==> src/rtl/usp_auth_arbiter.sv <==
// usp_auth_arbiter: round-robin arbiter sharing one USP authentication
// datapath between NUM_EV requesters. Latches the winner's ID, message and
// PUF bit, pulses usp_send_req, waits for usp_done and returns an ack/pass
// pulse to the granted requester.
// Build option: define ARB_TIMEOUT_EN to add a TIMEOUT-cycle watchdog on the
// USP response; when undefined the WAIT state holds until usp_done and
// timeout_err is tied low.
module usp_auth_arbiter #(
   parameter  int unsigned NUM_EV  = 4,
   parameter  int unsigned TIMEOUT = 16,
   localparam int unsigned IW      = $clog2(NUM_EV)
) (
   input  logic                 clk,
   input  logic                 reset,
   input  logic [NUM_EV-1:0]    ev_req,
   input  logic [16*NUM_EV-1:0] ev_id_in,
   input  logic [64*NUM_EV-1:0] ev_msg_in,
   input  logic [NUM_EV-1:0]    ev_puf_in,
   output logic [NUM_EV-1:0]    ev_ack,
   output logic [NUM_EV-1:0]    ev_pass,
   output logic [15:0]          usp_ev_id,
   output logic [63:0]          usp_msg,
   output logic                 usp_puf,
   output logic                 usp_send_req,
   input  logic                 usp_done,
   input  logic                 usp_auth_pass,
   output logic                 busy,
   output logic [IW-1:0]        grant_idx,
   output logic [7:0]           fail_cnt,
   output logic                 timeout_err
);

   localparam int unsigned ID_W  = 16;
   localparam int unsigned MSG_W = 64;
   localparam int unsigned CNT_W = 8;

   // Parameter range guards
   if (NUM_EV < 2 || NUM_EV > 8) begin : g_bad_num_ev
      $error("usp_auth_arbiter: NUM_EV must be 2..8");
   end
   if (TIMEOUT < 2 || TIMEOUT > 255) begin : g_bad_timeout
      $error("usp_auth_arbiter: TIMEOUT must be 2..255");
   end

   typedef enum logic [1:0] {
      ST_IDLE = 2'd0,
      ST_WAIT = 2'd1,
      ST_RESP = 2'd2
   } state_t;

   state_t              state_q, state_d;
   logic [IW-1:0]       last_q, last_d;
   logic [IW-1:0]       grant_d;
   logic [ID_W-1:0]     id_d;
   logic [MSG_W-1:0]    msg_d;
   logic                puf_d;
   logic                send_d;
   logic [NUM_EV-1:0]   ack_d, pass_d;
   logic [CNT_W-1:0]    fail_d;
   logic                busy_d;
   logic                resolve, verdict;

   logic [IW-1:0]       cand;
   logic [IW-1:0]       win_idx;
   logic                win_vld;
   logic [NUM_EV-1:0]   grant_oh;

`ifdef ARB_TIMEOUT_EN
   logic [CNT_W-1:0]    wd_q, wd_d;
   logic                tmo_d;
`endif

   assign grant_oh = NUM_EV'(1) << grant_idx;

   // Round-robin search: scan downward so the slot right after last wins
   always_comb begin
      cand    = '0;
      win_idx = '0;
      win_vld = 1'b0;
      for (int k = NUM_EV; k >= 1; k--) begin
         cand = IW'((int'(last_q) + k) % NUM_EV);
         if (ev_req[cand]) begin
            win_vld = 1'b1;
            win_idx = cand;
         end
      end
   end

   // Next-state and registered-output computation
   always_comb begin
      state_d = state_q;
      last_d  = last_q;
      grant_d = grant_idx;
      id_d    = usp_ev_id;
      msg_d   = usp_msg;
      puf_d   = usp_puf;
      send_d  = 1'b0;
      ack_d   = '0;
      pass_d  = '0;
      fail_d  = fail_cnt;
      resolve = 1'b0;
      verdict = 1'b0;
`ifdef ARB_TIMEOUT_EN
      wd_d    = wd_q;
      tmo_d   = 1'b0;
`endif

      case (state_q)
         ST_IDLE: begin
            if (win_vld) begin
               state_d = ST_WAIT;
               last_d  = win_idx;
               grant_d = win_idx;
               id_d    = ev_id_in[ID_W*int'(win_idx) +: ID_W];
               msg_d   = ev_msg_in[MSG_W*int'(win_idx) +: MSG_W];
               puf_d   = ev_puf_in[win_idx];
               send_d  = 1'b1;
`ifdef ARB_TIMEOUT_EN
               wd_d    = '0;
`endif
            end
         end

         ST_WAIT: begin
`ifdef ARB_TIMEOUT_EN
            wd_d = wd_q + CNT_W'(1);
`endif
            // A real verdict beats a watchdog expiry on the same cycle
            if (usp_done) begin
               resolve = 1'b1;
               verdict = usp_auth_pass;
            end
`ifdef ARB_TIMEOUT_EN
            else if (wd_q == CNT_W'(TIMEOUT - 1)) begin
               resolve = 1'b1;
               verdict = 1'b0;
               tmo_d   = 1'b1;
            end
`endif
            if (resolve) begin
               state_d = ST_RESP;
               ack_d   = grant_oh;
               pass_d  = verdict ? grant_oh : '0;
               if (!verdict && fail_cnt != {CNT_W{1'b1}}) begin
                  fail_d = fail_cnt + CNT_W'(1);
               end
            end
         end

         ST_RESP: begin
            state_d = ST_IDLE;
         end

         default: begin
            state_d = ST_IDLE;
         end
      endcase

      busy_d = (state_d != ST_IDLE);
   end

   // State and output registers
   always_ff @(posedge clk or posedge reset) begin
      if (reset) begin
         state_q      <= ST_IDLE;
         last_q       <= IW'(NUM_EV - 1);
         grant_idx    <= '0;
         usp_ev_id    <= '0;
         usp_msg      <= '0;
         usp_puf      <= 1'b0;
         usp_send_req <= 1'b0;
         ev_ack       <= '0;
         ev_pass      <= '0;
         fail_cnt     <= '0;
         busy         <= 1'b0;
`ifdef ARB_TIMEOUT_EN
         wd_q         <= '0;
         timeout_err  <= 1'b0;
`endif
      end else begin
         state_q      <= state_d;
         last_q       <= last_d;
         grant_idx    <= grant_d;
         usp_ev_id    <= id_d;
         usp_msg      <= msg_d;
         usp_puf      <= puf_d;
         usp_send_req <= send_d;
         ev_ack       <= ack_d;
         ev_pass      <= pass_d;
         fail_cnt     <= fail_d;
         busy         <= busy_d;
`ifdef ARB_TIMEOUT_EN
         wd_q         <= wd_d;
         timeout_err  <= tmo_d;
`endif
      end
   end

`ifndef ARB_TIMEOUT_EN
   assign timeout_err = 1'b0;
`endif

endmodule
==> config.mk <==
export PLATFORM = asap7
export DESIGN_NAME = usp_auth_arbiter
export DESIGN_NICKNAME = d
export VERILOG_FILES = /design/src/rtl/usp_auth_arbiter.sv
export SDC_FILE = /design/constraint.sdc
export NUM_CORES = 1
export LEC_CHECK = 0
export BUFFER_PORTS_ARGS = -buffer_cell BUFx2_ASAP7_75t_R
export CAP_MARGIN = 20
export CORE_UTILIZATION = 27
export CORNER = TC
export DETAILED_ROUTE_END_ITERATION = 7
export PLACE_DENSITY = 0.53
export SETUP_SLACK_MARGIN = 2.0
export SLEW_MARGIN = 40
export SYNTH_ARGS = -nofsm -noshare
export SYNTH_HDL_FRONTEND = slang
export SYNTH_SLANG_ARGS = --single-unit
==> constraint.sdc <==
# times in ps, capacitances in fF
create_clock -name clk -period 390 [get_ports clk]
set_input_delay 19.5 -clock clk [delete_from_list [all_inputs] [get_ports clk]]
set_output_delay 19.5 -clock clk [all_outputs]
set_load 1 [all_outputs]
# Yosys cells after proc, flatten, opt, wreduce, memory -nomap -nowiden
# Index checks and enable logic that the tools add are counted.
# word_totals
regBits	105
output_inout_bits	102
elab_cells	64
# classes
muxes	32
reduce_logical	6
n_lt_le_gt_ge	5
add_sub_neg	5
shift	3
eq_ne	2
# op_table
operator	n
indexed part select 256 x 9 -> 64 bit	1
indexed part select 64 x 7 -> 16 bit	1
2-to-1 mux 4 bit	5
less-than comparator 2 x 3 -> 1 bit (second input constant)	5
2-to-1 mux 1 bit	15
2-to-1 mux 2 bit	6
binary-select mux 1 bit (select 2 bit)	5
adder 8 x 1 -> 8 bit (second input constant)	1
inequality test 8 bit (second input constant)	1
adder 2 x 1 -> 2 bit (second input constant)	2
adder 2 bit (second input constant)	2
case mux 2 bit (2 select lines)	1
<< shifter 1 x 2 -> 4 bit (first input constant)	1
AND reduction 3 bit	1
equality test 2 x 1 -> 1 bit (second input constant)	1
logical NOT 2 bit	1
AND reduction 2 bit	1
nonzero test 2 bit	1
logical AND 1 bit	1
logical NOT 1 bit	1

# Logic depth before layout (Yosys ltp)
# Gate-level depths: netlist of run 1.
# logic_depth
depth_word	10
ltp_mapped	8
mapped_depth_nobuf	6

# Least setup slack after synthesis of run 1
# Ideal clock, no wire load.
# synth_timing
path_type	register to register
startpoint	register last_q[1]
endpoint	register usp_ev_id[14]
path_stages_with_launch	9
setup_ps	21.3
setup_slack_ps	71.3
arrival_time_ps	297.4
t_required_ps	368.7
path_cell_list	DFFASRHQNx1 -> AND2x2 -> AO21x1 -> AOI221x1 -> BUFx3 -> BUFx3 -> AND2x2 -> AO21x1 -> AO221x1
# synth_between
elab_chain_len	8
elab_cells_between_ends	22
# synth_rtl
item	line	source
start, declared	52	logic [IW-1:0] last_q, last_d;
start signal, assigned	166	last_q <= IW'(NUM_EV - 1);
start signal, assigned	182	last_q <= last_d;
adder 2 x 1 -> 2 bit	81	cand = IW'((int'(last_q) + k) % NUM_EV);
binary-select mux 1 bit (select 2 bit)	82	if (ev_req[cand]) begin
2-to-1 mux 1 bit (not written as such)	82	
2-to-1 mux 2 bit or 2-to-1 mux 1 bit (tied branches) (4 in a row)	82	
indexed part select 64 x 7 -> 16 bit or AND reduction 2 bit (tied branches)	-	
end signal, assigned	184	usp_ev_id <= id_d;
end, declared	21	output logic [15:0] usp_ev_id,
# Several ways; a longest one is shown, not always the timed one. The select of a mux whose other input is x is not followed.
# A chain may end at the register's enable or synchronous reset.

# Final worst setup path of run 1
# layout_timing
startpoint	register last_q[1]
endpoint	register usp_ev_id[3]
# The elaborated chain is that of the path after synthesis.

==> results.py, run 1 <==
metrics = {
    "global_route": {
        "grt-ovfl-total": 0,
        "grt_use_total_pct": 9.579,
        "grt_pass1_vias": 11010,
        "grt_max_degree": 86,
        "grt_pass1_wl_mm": 5.586,
    },
    "flow_run": {
        "cap_viol_max_count": 0,
    },
    "yosys": {
        "syn_avg_cell_area_sq_um": 0.1256,
        "yosysSeqAreaShare_pct": 38.64,
        "synth_compound_area_share_pct": 27.72,
        "ys_warn_count": 1,
        "synth_comb_area_leader": "compound AO/OA/AOI/OAI gates",
        "netlist_instances": 820,
        "synthSimpleGateAreaFrac_pct": 23.58,
        "netlist_area_sq_um": 103.0,
        "synthAdderAreaFrac_pct": 0,
        "yosys.area_share.xor_xnor_pct": 0.6227,
        "synth_cell_types": 26,
        "ys_ff_latch": 105,
    },
    "critical_path": {
        "start_kind": "register",
        "r2r_slack_ps": -0.6,
        "criticalPathCategory": "reg2reg",
        "required_ps": 460,
        "crit_path_end_kind": "register",
        "cp_max_fo": 66,
        "worstPathArrival_ps": 461,
    },
    "route": {
        "dr.pass1.iters": 4,
        "wl_mm": 3.747,
        "drtIter0Drc": 324,
        "remaining_drc_errors": 0,
        "vias_per_cell": 6.128,
        "ant_nets": 0,
        "wl_per_cell_um": 2.040,
        "via_count": 11260,
    },
    "floorplan": {
        "die_x_um": 21.53,
        "core_area_sq_um": 379.0,
        "boundaryPins": 434,
        "rows": 72,
        "die_h_um": 21.53,
        "start_util_pct": 27.19,
        "die_area_sq_um": 463.7,
    },
    "cts": {
        "clock_latency_ps": 73,
        "clock_sinks": 105,
        "clkTransAtPathRegs_ps": 35,
        "clockBufferDepth": 2,
        "cts_root_buffer": "BUFx4",
        "cts_tree": "done",
        "ctsHtreeMaxLevel": 3,
        "cts_buffers": 9,
    },
    "timing": {
        "setup_viol_count_final": 2,
        "period_share_pct": 100.2,
        "hold_viol": 0,
        "slew_viol_final": 0,
        "fin_skew_ps": 5.529,
        "finalCriticalPeriod_ps": 390.6,
        "max-slew-margin-rel_pct": 45.15,
        "setup_slack_ps": -0.6288,
        "worst_pin_slew_ps": 175.5,
        "rsz0062_at_grt": "false",
        "fmax_mhz": 2560,
    },
    "finish": {
        "area_delta_synth_final_pct": 65.02,
        "drive_gt1_share_pct": 67.69,
        "num-nets-final": 2020,
        "diodes": 0,
        "layout.cells.non_filler": 1837,
        "layout_commonest_cell": "BUFx2",
        "layout_common_cells": "BUFx2, AND2x2, INVx1",
        "utilization_pct": 44.86,
    },
    "outcome": {
        "failed_checks": "setup timing",
        "status": "finished, violations left",
    },
    "placement": {
        "numPortBuffers": 432,
        "gp_congestion": 0.5687,
        "dp_cells": 1460,
        "dp_hpwl_mm": 2.620,
    },
    "power": {
        "power.density_nw_per_um2": 12360,
        "p_leak_nw": 131.1,
        "ir_worst_vdd_mv": 3.387,
        "p_total_mw": 2.102,
    },
    "worst_hold_path": {
        "hold_path_class": "in2reg",
    },
}
## metal layers
| layer | up-vias | wire (um) | track usage (%) |
|---|---|---|---|
| M1 | 4369 | - | - |
| M2 | 5861 | 1311 | 19.54 |
| M3 | 795 | 1668 | 18.43 |
| M4 | 233 | 505 | 5.317 |
| M5 | 0 | 261 | 3.949 |
| M6 | 0 | 0 | 0 |
| M7 | - | 0 | 0 |
## cells by family (layout without fill, tap and decap cells)
family | Yosys count | count (layout)
compound gates | 258 | 258
xor+xnor | 4 | 4
buf+inv | 176 | 945
flops | 105 | 105
other cells | 2 | 106
simple gates | 275 | 275
## worst paths after layout
path                                    from            to  depth (start not counted)
min in group asynchronous              reset     ev_ack[2]                          6
worst max register to register     last_q[1]  usp_ev_id[3]                          8
max in group asynchronous              reset   usp_msg[11]                          7
worst max-delay path               last_q[1]  usp_ev_id[3]                          8
worst min register to register   fail_cnt[7]   fail_cnt[7]                          1
worst min-delay path            ev_id_in[36]  usp_ev_id[4]                          6
## stage by stage
stage | area, sq um | setup slack [ps] | hold WS (ps) | setup TNS, ps
after floorplan | 107.6 | 71.33 | 21.84 | 0
after global placement | 141.4 | 55.29 | 46.16 | 0
after detailed placement | 141.4 | 51.35 | 45.28 | 0
after CTS | 165.2 | 18.32 | -19.36 | 0
after global routing | 170.0 | 2.133 | 1.394 | 0
final | 170.0 | -0.6288 | 9.608 | -0.9753
## synthesized netlist by cell type, drive strengths merged
cell	instances	area (sq um)
AND2	247	21.61
INV	114	5.001
AO21	107	9.360
DFFASRHQN	105	39.80
AO221	81	11.81
BUF	62	4.636
OA21	60	6.124
OR3	7	0.6124
AND3	6	0.5249
AOI21	5	0.5832
NAND2	5	0.4374
OR4	4	0.4082
XNOR2	4	0.6415
AND4	2	0.2041
AO32	2	0.2333
AO22	1	0.1312
AOI221	1	0.2041
NAND3	1	0.1604
NOR2	1	0.08748
NOR3	1	0.1604
OAI21	1	0.1166
OR2	1	0.08748
TIEHI	1	0.04374
TIELO	1	0.04374
## cell type report
class,count,area (sq um)
multi-input cells,537,53.51
well taps,144,4.199
flip-flops and latches,105,39.80
clock inverters,6,1.137
inverters,114,5.030
repair buffers,815,60.57
tie cells,106,4.636
clock buffers,10,1.123
fillers,2051,209.0
## timing repair
item,in CTS,in global routing
endpoints found under the hold margin,119,30
setup buffers,0,1
setup endpoints to repair,0,8
resized for setup,0,2
hold buffers,296,64
## power by group
part | internal, mW | switching (mW) | total [mW]
combinational | 0.788 | 0.568 | 1.36
clock | 0.0661 | 0.134 | 0.200
sequential | 0.489 | 0.0572 | 0.546
total | 1.34 | 0.759 | 2.10
## flip-flops by register name, indices dropped and copies added (netlist names)
signal        flops
usp_puf           1
usp_msg          64
grant_idx         2
last_q            2
ev_ack            4
usp_ev_id        16
state_q           2
usp_send_req      1
busy              1
ev_pass           4
fail_cnt          8
## worst max-delay path, stage by stage, from the launching register on
cell and delay (ps):
DFFASRHQNx1 83, AND2x2 33, AO21x1 25, AO221x2 39, BUFx10 29, AND2x2 52, OA21x2 24, AO221x1 29
BUFx2 20
Note: power is estimated with default switching activity, not from simulation.
==> run 2: changes to the inputs <==
Settings changed: BUFFER_PORTS_ARGS -buffer_cell BUFx2_ASAP7_75t_R to -buffer_cell BUFx4_ASAP7_75t_R, PLACE_DENSITY 0.53 to 0.52.
==> run 2 against run 1 <==
Compared with the run above: the flow now finishes without violations; via count decreased by 12%; combinational power decreased by 7%; cell count decreased by 14%; critical path depth unchanged; first-iteration DRC count decreased by 28%; sequential share of layout area increased by 0.78 points; routed wire length decreased by 2.8%; fmax increased by 5.7%; power decreased by 5.3%; flip-flop and latch count unchanged; die area unchanged; setup slack improved by 21 ps; critical endpoint is now usp_msg[43].
==> results.py, run 2 (synthesis results as in run 1) <==
metrics = {
    "route": {
        "remaining_drc_errors": 0,
        "via_count": 9932,
        "wl_mm": 3.642,
        "ant_nets": 0,
        "drtIter0Drc": 233,
        "dr.pass1.iters": 4,
        "wl_per_cell_um": 2.298,
        "vias_per_cell": 6.266,
        "wl_m2_mm": 1.260,
        "wl_m3_mm": 1.599,
        "wl_m4_um": 502,
    },
    "global_route": {
        "grt_pass1_wl_mm": 5.429,
        "grt_pass1_vias": 9938,
        "grt_use_total_pct": 9.376,
        "grt_max_degree": 108,
        "grt-ovfl-total": 0,
    },
    "floorplan": {
        "core_area_sq_um": 379.0,
        "die_h_um": 21.53,
        "die_x_um": 21.53,
        "die_area_sq_um": 463.7,
        "rows": 72,
        "boundaryPins": 434,
        "start_util_pct": 27.19,
    },
    "power": {
        "power.density_nw_per_um2": 12090,
        "p_leak_nw": 137.0,
        "ir_worst_vdd_mv": 5.278,
    },
    "timing": {
        "slew_viol_final": 0,
        "finalCriticalPeriod_ps": 369.6,
        "max-slew-margin-rel_pct": 52.35,
        "setup_viol_count_final": 0,
        "worst_pin_slew_ps": 152.5,
        "fin_skew_ps": 6.283,
        "holdWs_ps": 10.81,
        "period_share_pct": 94.76,
        "fin_setup_tns_ps": 0,
        "fmax_mhz": 2706,
        "hold_viol": 0,
        "rsz0062_at_grt": "false",
    },
    "cts": {
        "cts_buffers": 9,
        "clock_sinks": 105,
        "ctsHtreeMaxLevel": 3,
        "cts_tree": "done",
        "clock_latency_ps": 70,
        "clockBufferDepth": 2,
        "clkTransAtPathRegs_ps": 34,
        "cts_root_buffer": "BUFx4",
    },
    "finish": {
        "largestRegisters": "usp_msg: 64 flops, usp_ev_id: 16 flops, fail_cnt: 8 flops",
        "layout_common_cells": "BUFx4, AND2x2, BUFx2",
        "largest_register": "usp_msg",
        "diodes": 0,
        "drive_gt1_share_pct": 62.18,
        "area_delta_synth_final_pct": 59.71,
        "num-nets-final": 1768,
        "layout_commonest_cell": "BUFx4",
        "largest_register_ffs": 64,
        "utilization_pct": 43.42,
    },
    "worst_hold_path": {
        "hold_path_depth": 4,
        "hold_path_class": "in2reg",
        "min_from": "ev_msg_in[129]",
        "hold_end": "usp_msg[1]",
    },
    "placement": {
        "numPortBuffers": 432,
        "dp_hpwl_mm": 2.713,
        "gp_congestion": 0.5843,
    },
    "critical_path": {
        "required_ps": 440,
        "r2r_slack_ps": 20,
        "cp_max_fo": 56,
        "reg2reg_to": "usp_msg[43]",
        "rr_startpoint": "last_q[1]",
        "criticalPathCategory": "reg2reg",
        "reg2reg_depth": 8,
        "worstSetupStartpoint": "last_q[1]",
        "worstPathArrival_ps": 420,
        "crit_path_end_kind": "register",
        "start_kind": "register",
    },
    "flow_run": {
        "cap_viol_max_count": 0,
    },
    "outcome": {
        "status": "complete, no violations",
    },
}
run 2: how the worst max path moves through the flow:
stage,end,slack (ps),cells after the start
after floorplan,usp_ev_id[14],71,8
after global placement,usp_ev_id[11],56,7
after detailed placement,usp_msg[4],53,7
after CTS,usp_msg[51],34,8
after global routing,usp_ev_id[11],17,7
final,usp_msg[43],20,8
run 2: final cells by class:
| type | instances | area (sq um) |
|---|---|---|
| fill | 2049 | 214.4 |
| timing repair buffer | 563 | 55.42 |
| multi-input combinational | 537 | 53.58 |
| sequential | 105 | 39.80 |
| inverter | 114 | 5.045 |
| tie | 106 | 4.636 |
| tap | 144 | 4.199 |
| clock buffer | 11 | 1.196 |
| clock inverter | 5 | 0.6561 |
run 2: critical path: stages, from the launching register on:
cell and delay [ps]:
DFFASRHQNx1 83, AND2x2 33, AO21x1 25, AOI221x1 34
BUFx3 29, BUFx6f 27, AND2x2 38, AO21x1 18
AO221x1 26
run 2: metrics by stage:
step	power, mW	setup WS [ps]	area [sq um]	cells
2_1_floorplan	1.345	71.33	107.6	924
3_3_place_gp	1.759	56.22	153.3	1450
3_5_place_dp	1.760	52.63	153.3	1450
4_1_cts	1.994	34.45	163.2	1577
5_1_grt	2.083	17.13	164.5	1585
6_report	1.990	20.43	164.5	1585
run 2: layer usage:
layer,track usage (%),vias up
M7,0,-
M6,0,0
M5,4.143,2
M4,5.959,251
M3,17.71,629
M2,18.58,5185
M1,-,3865
run 2: timing repair:
action | 4_1_cts | 5_1_grt
hold buffers | 111 | 2
setup buffers | 0 | 3
hold endpoints to repair | 134 | 12
gates resized for setup | 0 | 3
setup endpoints to repair | 0 | 39
run 2: report_power, final:
part	internal (mW)	total, mW	switching, mW
registers	0.489	0.545	0.0558
logic	0.745	1.27	0.522
clock network	0.0622	0.178	0.116
total	1.30	1.99	0.694
==> run 3: changes to the inputs <==
Settings changed: CORE_UTILIZATION 27 to 43, PLACE_DENSITY 0.52 to 0.76.
==> run 3 against run 2 <==
Compared with the run above: sequential share of layout area increased by 0.26 points; first-iteration DRC count increased by 16%; count of clock-buffer cells in the layout increased by 1; combinational power decreased by 3%; critical path depth unchanged.
==> results.py, run 3 (synthesis results as in run 1) <==
metrics = {
    "outcome": {
        "status": "complete, no violations",
    },
    "placement": {
        "place_ws_ps": 57.25,
        "dp_hpwl_mm": 2.453,
        "dpl_cell_area_sq_um": 152.1,
        "gp_congestion": 0.5661,
        "numPortBuffers": 432,
    },
    "timing": {
        "hold_viol": 0,
        "slew_viol_final": 0,
        "setup_slack_ps": 26.82,
        "period_share_pct": 93.12,
        "finalCriticalPeriod_ps": 363.2,
        "worst_pin_slew_ps": 145.3,
        "setup_viol_count_final": 0,
        "fin_setup_tns_ps": 0,
        "rsz0062_at_grt": "false",
        "max-slew-margin-rel_pct": 54.59,
        "fmax_mhz": 2753,
        "fin_skew_ps": 5.200,
    },
    "critical_path": {
        "worstPathArrival_ps": 415,
        "r2r_slack_ps": 27,
        "rr_startpoint": "last_q[1]",
        "reg2reg_depth": 8,
        "crit_path_end_kind": "register",
        "start_kind": "register",
        "criticalPathCategory": "reg2reg",
        "worstSetupStartpoint": "last_q[1]",
        "required_ps": 442,
        "reg2reg_to": "usp_puf",
        "endpoint": "usp_puf",
        "cp_max_fo": 76,
    },
    "route": {
        "vias_per_cell": 6.522,
        "dr.pass1.iters": 4,
        "ant_nets": 0,
        "wl_m3_mm": 1.398,
        "wl_m2_mm": 1.049,
        "via_count": 10120,
        "wl_m4_um": 485,
        "drtIter0Drc": 271,
        "remaining_drc_errors": 0,
        "wl_mm": 3.275,
        "wl_per_cell_um": 2.110,
    },
    "power": {
        "ir_worst_vdd_mv": 5.290,
        "p_total_mw": 1.970,
        "power.density_nw_per_um2": 12100,
        "internal_power_mw": 1.293,
        "p_leak_nw": 136.0,
        "combPwrFrac_pct": 62.6,
        "p_sw_mw": 0.6771,
        "pwr-share-seq_pct": 27.7,
        "p_clk_share_pct": 9.8,
        "p_sw_share_pct": 34.37,
    },
    "flow_run": {
        "cap_viol_max_count": 0,
    },
    "finish": {
        "drive_gt1_share_pct": 61.96,
        "largest_register_ffs": 64,
        "stdcell_area_sq_um": 162.8,
        "num-nets-final": 1765,
        "largest_register": "usp_msg",
        "utilization_pct": 68.49,
        "layout_commonest_cell": "BUFx4",
        "area_delta_synth_final_pct": 58.01,
        "diodes": 0,
        "layout_common_cells": "BUFx4, AND2x2, INVx1, BUFx2, AO21x1",
        "largestRegisters": "usp_msg: 64 flops, usp_ev_id: 16 flops, fail_cnt: 8 flops",
    },
    "floorplan": {
        "die_area_sq_um": 305.5,
        "die_x_um": 17.48,
        "start_util_pct": 43.34,
        "rows": 57,
        "die_h_um": 17.48,
        "core_area_sq_um": 237.7,
        "boundaryPins": 434,
    },
    "worst_hold_path": {
        "hold_path_class": "in2reg",
    },
    "cts": {
        "clock_sinks": 105,
        "ctsHtreeMaxLevel": 3,
        "clockBufferDepth": 2,
        "cts_buffers": 9,
        "clock_latency_ps": 68,
        "cts_root_buffer": "BUFx4",
        "clkTransAtPathRegs_ps": 32,
        "cts_tree": "done",
    },
    "global_route": {
        "grt_max_degree": 100,
        "grt-ovfl-total": 0,
        "grt_pass1_vias": 9772,
        "grt_pass1_wl_mm": 4.976,
        "grt_use_total_pct": 12.78,
    },
}
-- run 3: power by group through the flow --
stage               clock (mW)  combinational, mW  sequential [mW]
finish                   0.192               1.23            0.545
detailed placement           0               1.18            0.556
global placement             0               1.17            0.554
floorplan                    0              0.796            0.549
global route             0.201               1.29            0.553
CTS                      0.194               1.23            0.546
-- run 3: what timing repair did --
| action | CTS | global route |
|---|---|---|
| endpoints found under the hold margin | 103 | 12 |
| hold buffers | 110 | 2 |
| gates resized for setup | 0 | 0 |
| setup buffers | 0 | 0 |
-- run 3: final cells by class --
class	count	area [sq um]
clock buffer	12	1.502
sequential	105	39.80
clock inverter	4	0.3937
multi-input combinational	537	53.51
timing repair buffer	560	54.59
tie	106	4.636
tap	114	3.324
fill	1260	74.90
inverter	114	5.030
-- run 3: metrics by stage --
| step | std cells | hold slack (ps) |
|---|---|---|
| 3_3_place_gp | 1422 | 51.54 |
| 6_report | 1552 | 2.188 |
| 4_1_cts | 1548 | 0.03144 |
| 3_5_place_dp | 1422 | 51.64 |
| 2_1_floorplan | 924 | 21.84 |
| 5_1_grt | 1552 | 0.2500 |
-- run 3: how the worst min path moves through the flow --
stage	from	endpoint	slack [ps]	cells after the start
2_1_floorplan	usp_auth_pass	ev_pass[1]	22	1
3_3_place_gp	usp_auth_pass	ev_pass[1]	52	2
3_5_place_dp	usp_auth_pass	ev_pass[1]	52	2
4_1_cts	ev_id_in[22]	usp_ev_id[6]	0.03	3
5_1_grt	ev_msg_in[108]	usp_msg[44]	0.3	3
6_report	ev_msg_in[108]	usp_msg[44]	2	3
-- run 3: critical path, stage by stage (launching register included) --
cell and delay, ps:
DFFASRHQNx1 83, AND2x2 33, AO21x1 25, AOI221x1 26, BUFx6f 44, AND2x2 41
AO21x1 16, AO221x1 27, BUFx2 18
-- run 3: per-layer routing --
layer | vias up | GRT usage (%) | part of all wire, %
M7 | - | 0 | 0
M6 | 0 | 0 | 0
M5 | 2 | 7.838 | 10
M4 | 289 | 6.632 | 15
M3 | 856 | 22.97 | 43
M2 | 5116 | 26.31 | 32
M1 | 3859 | - | -
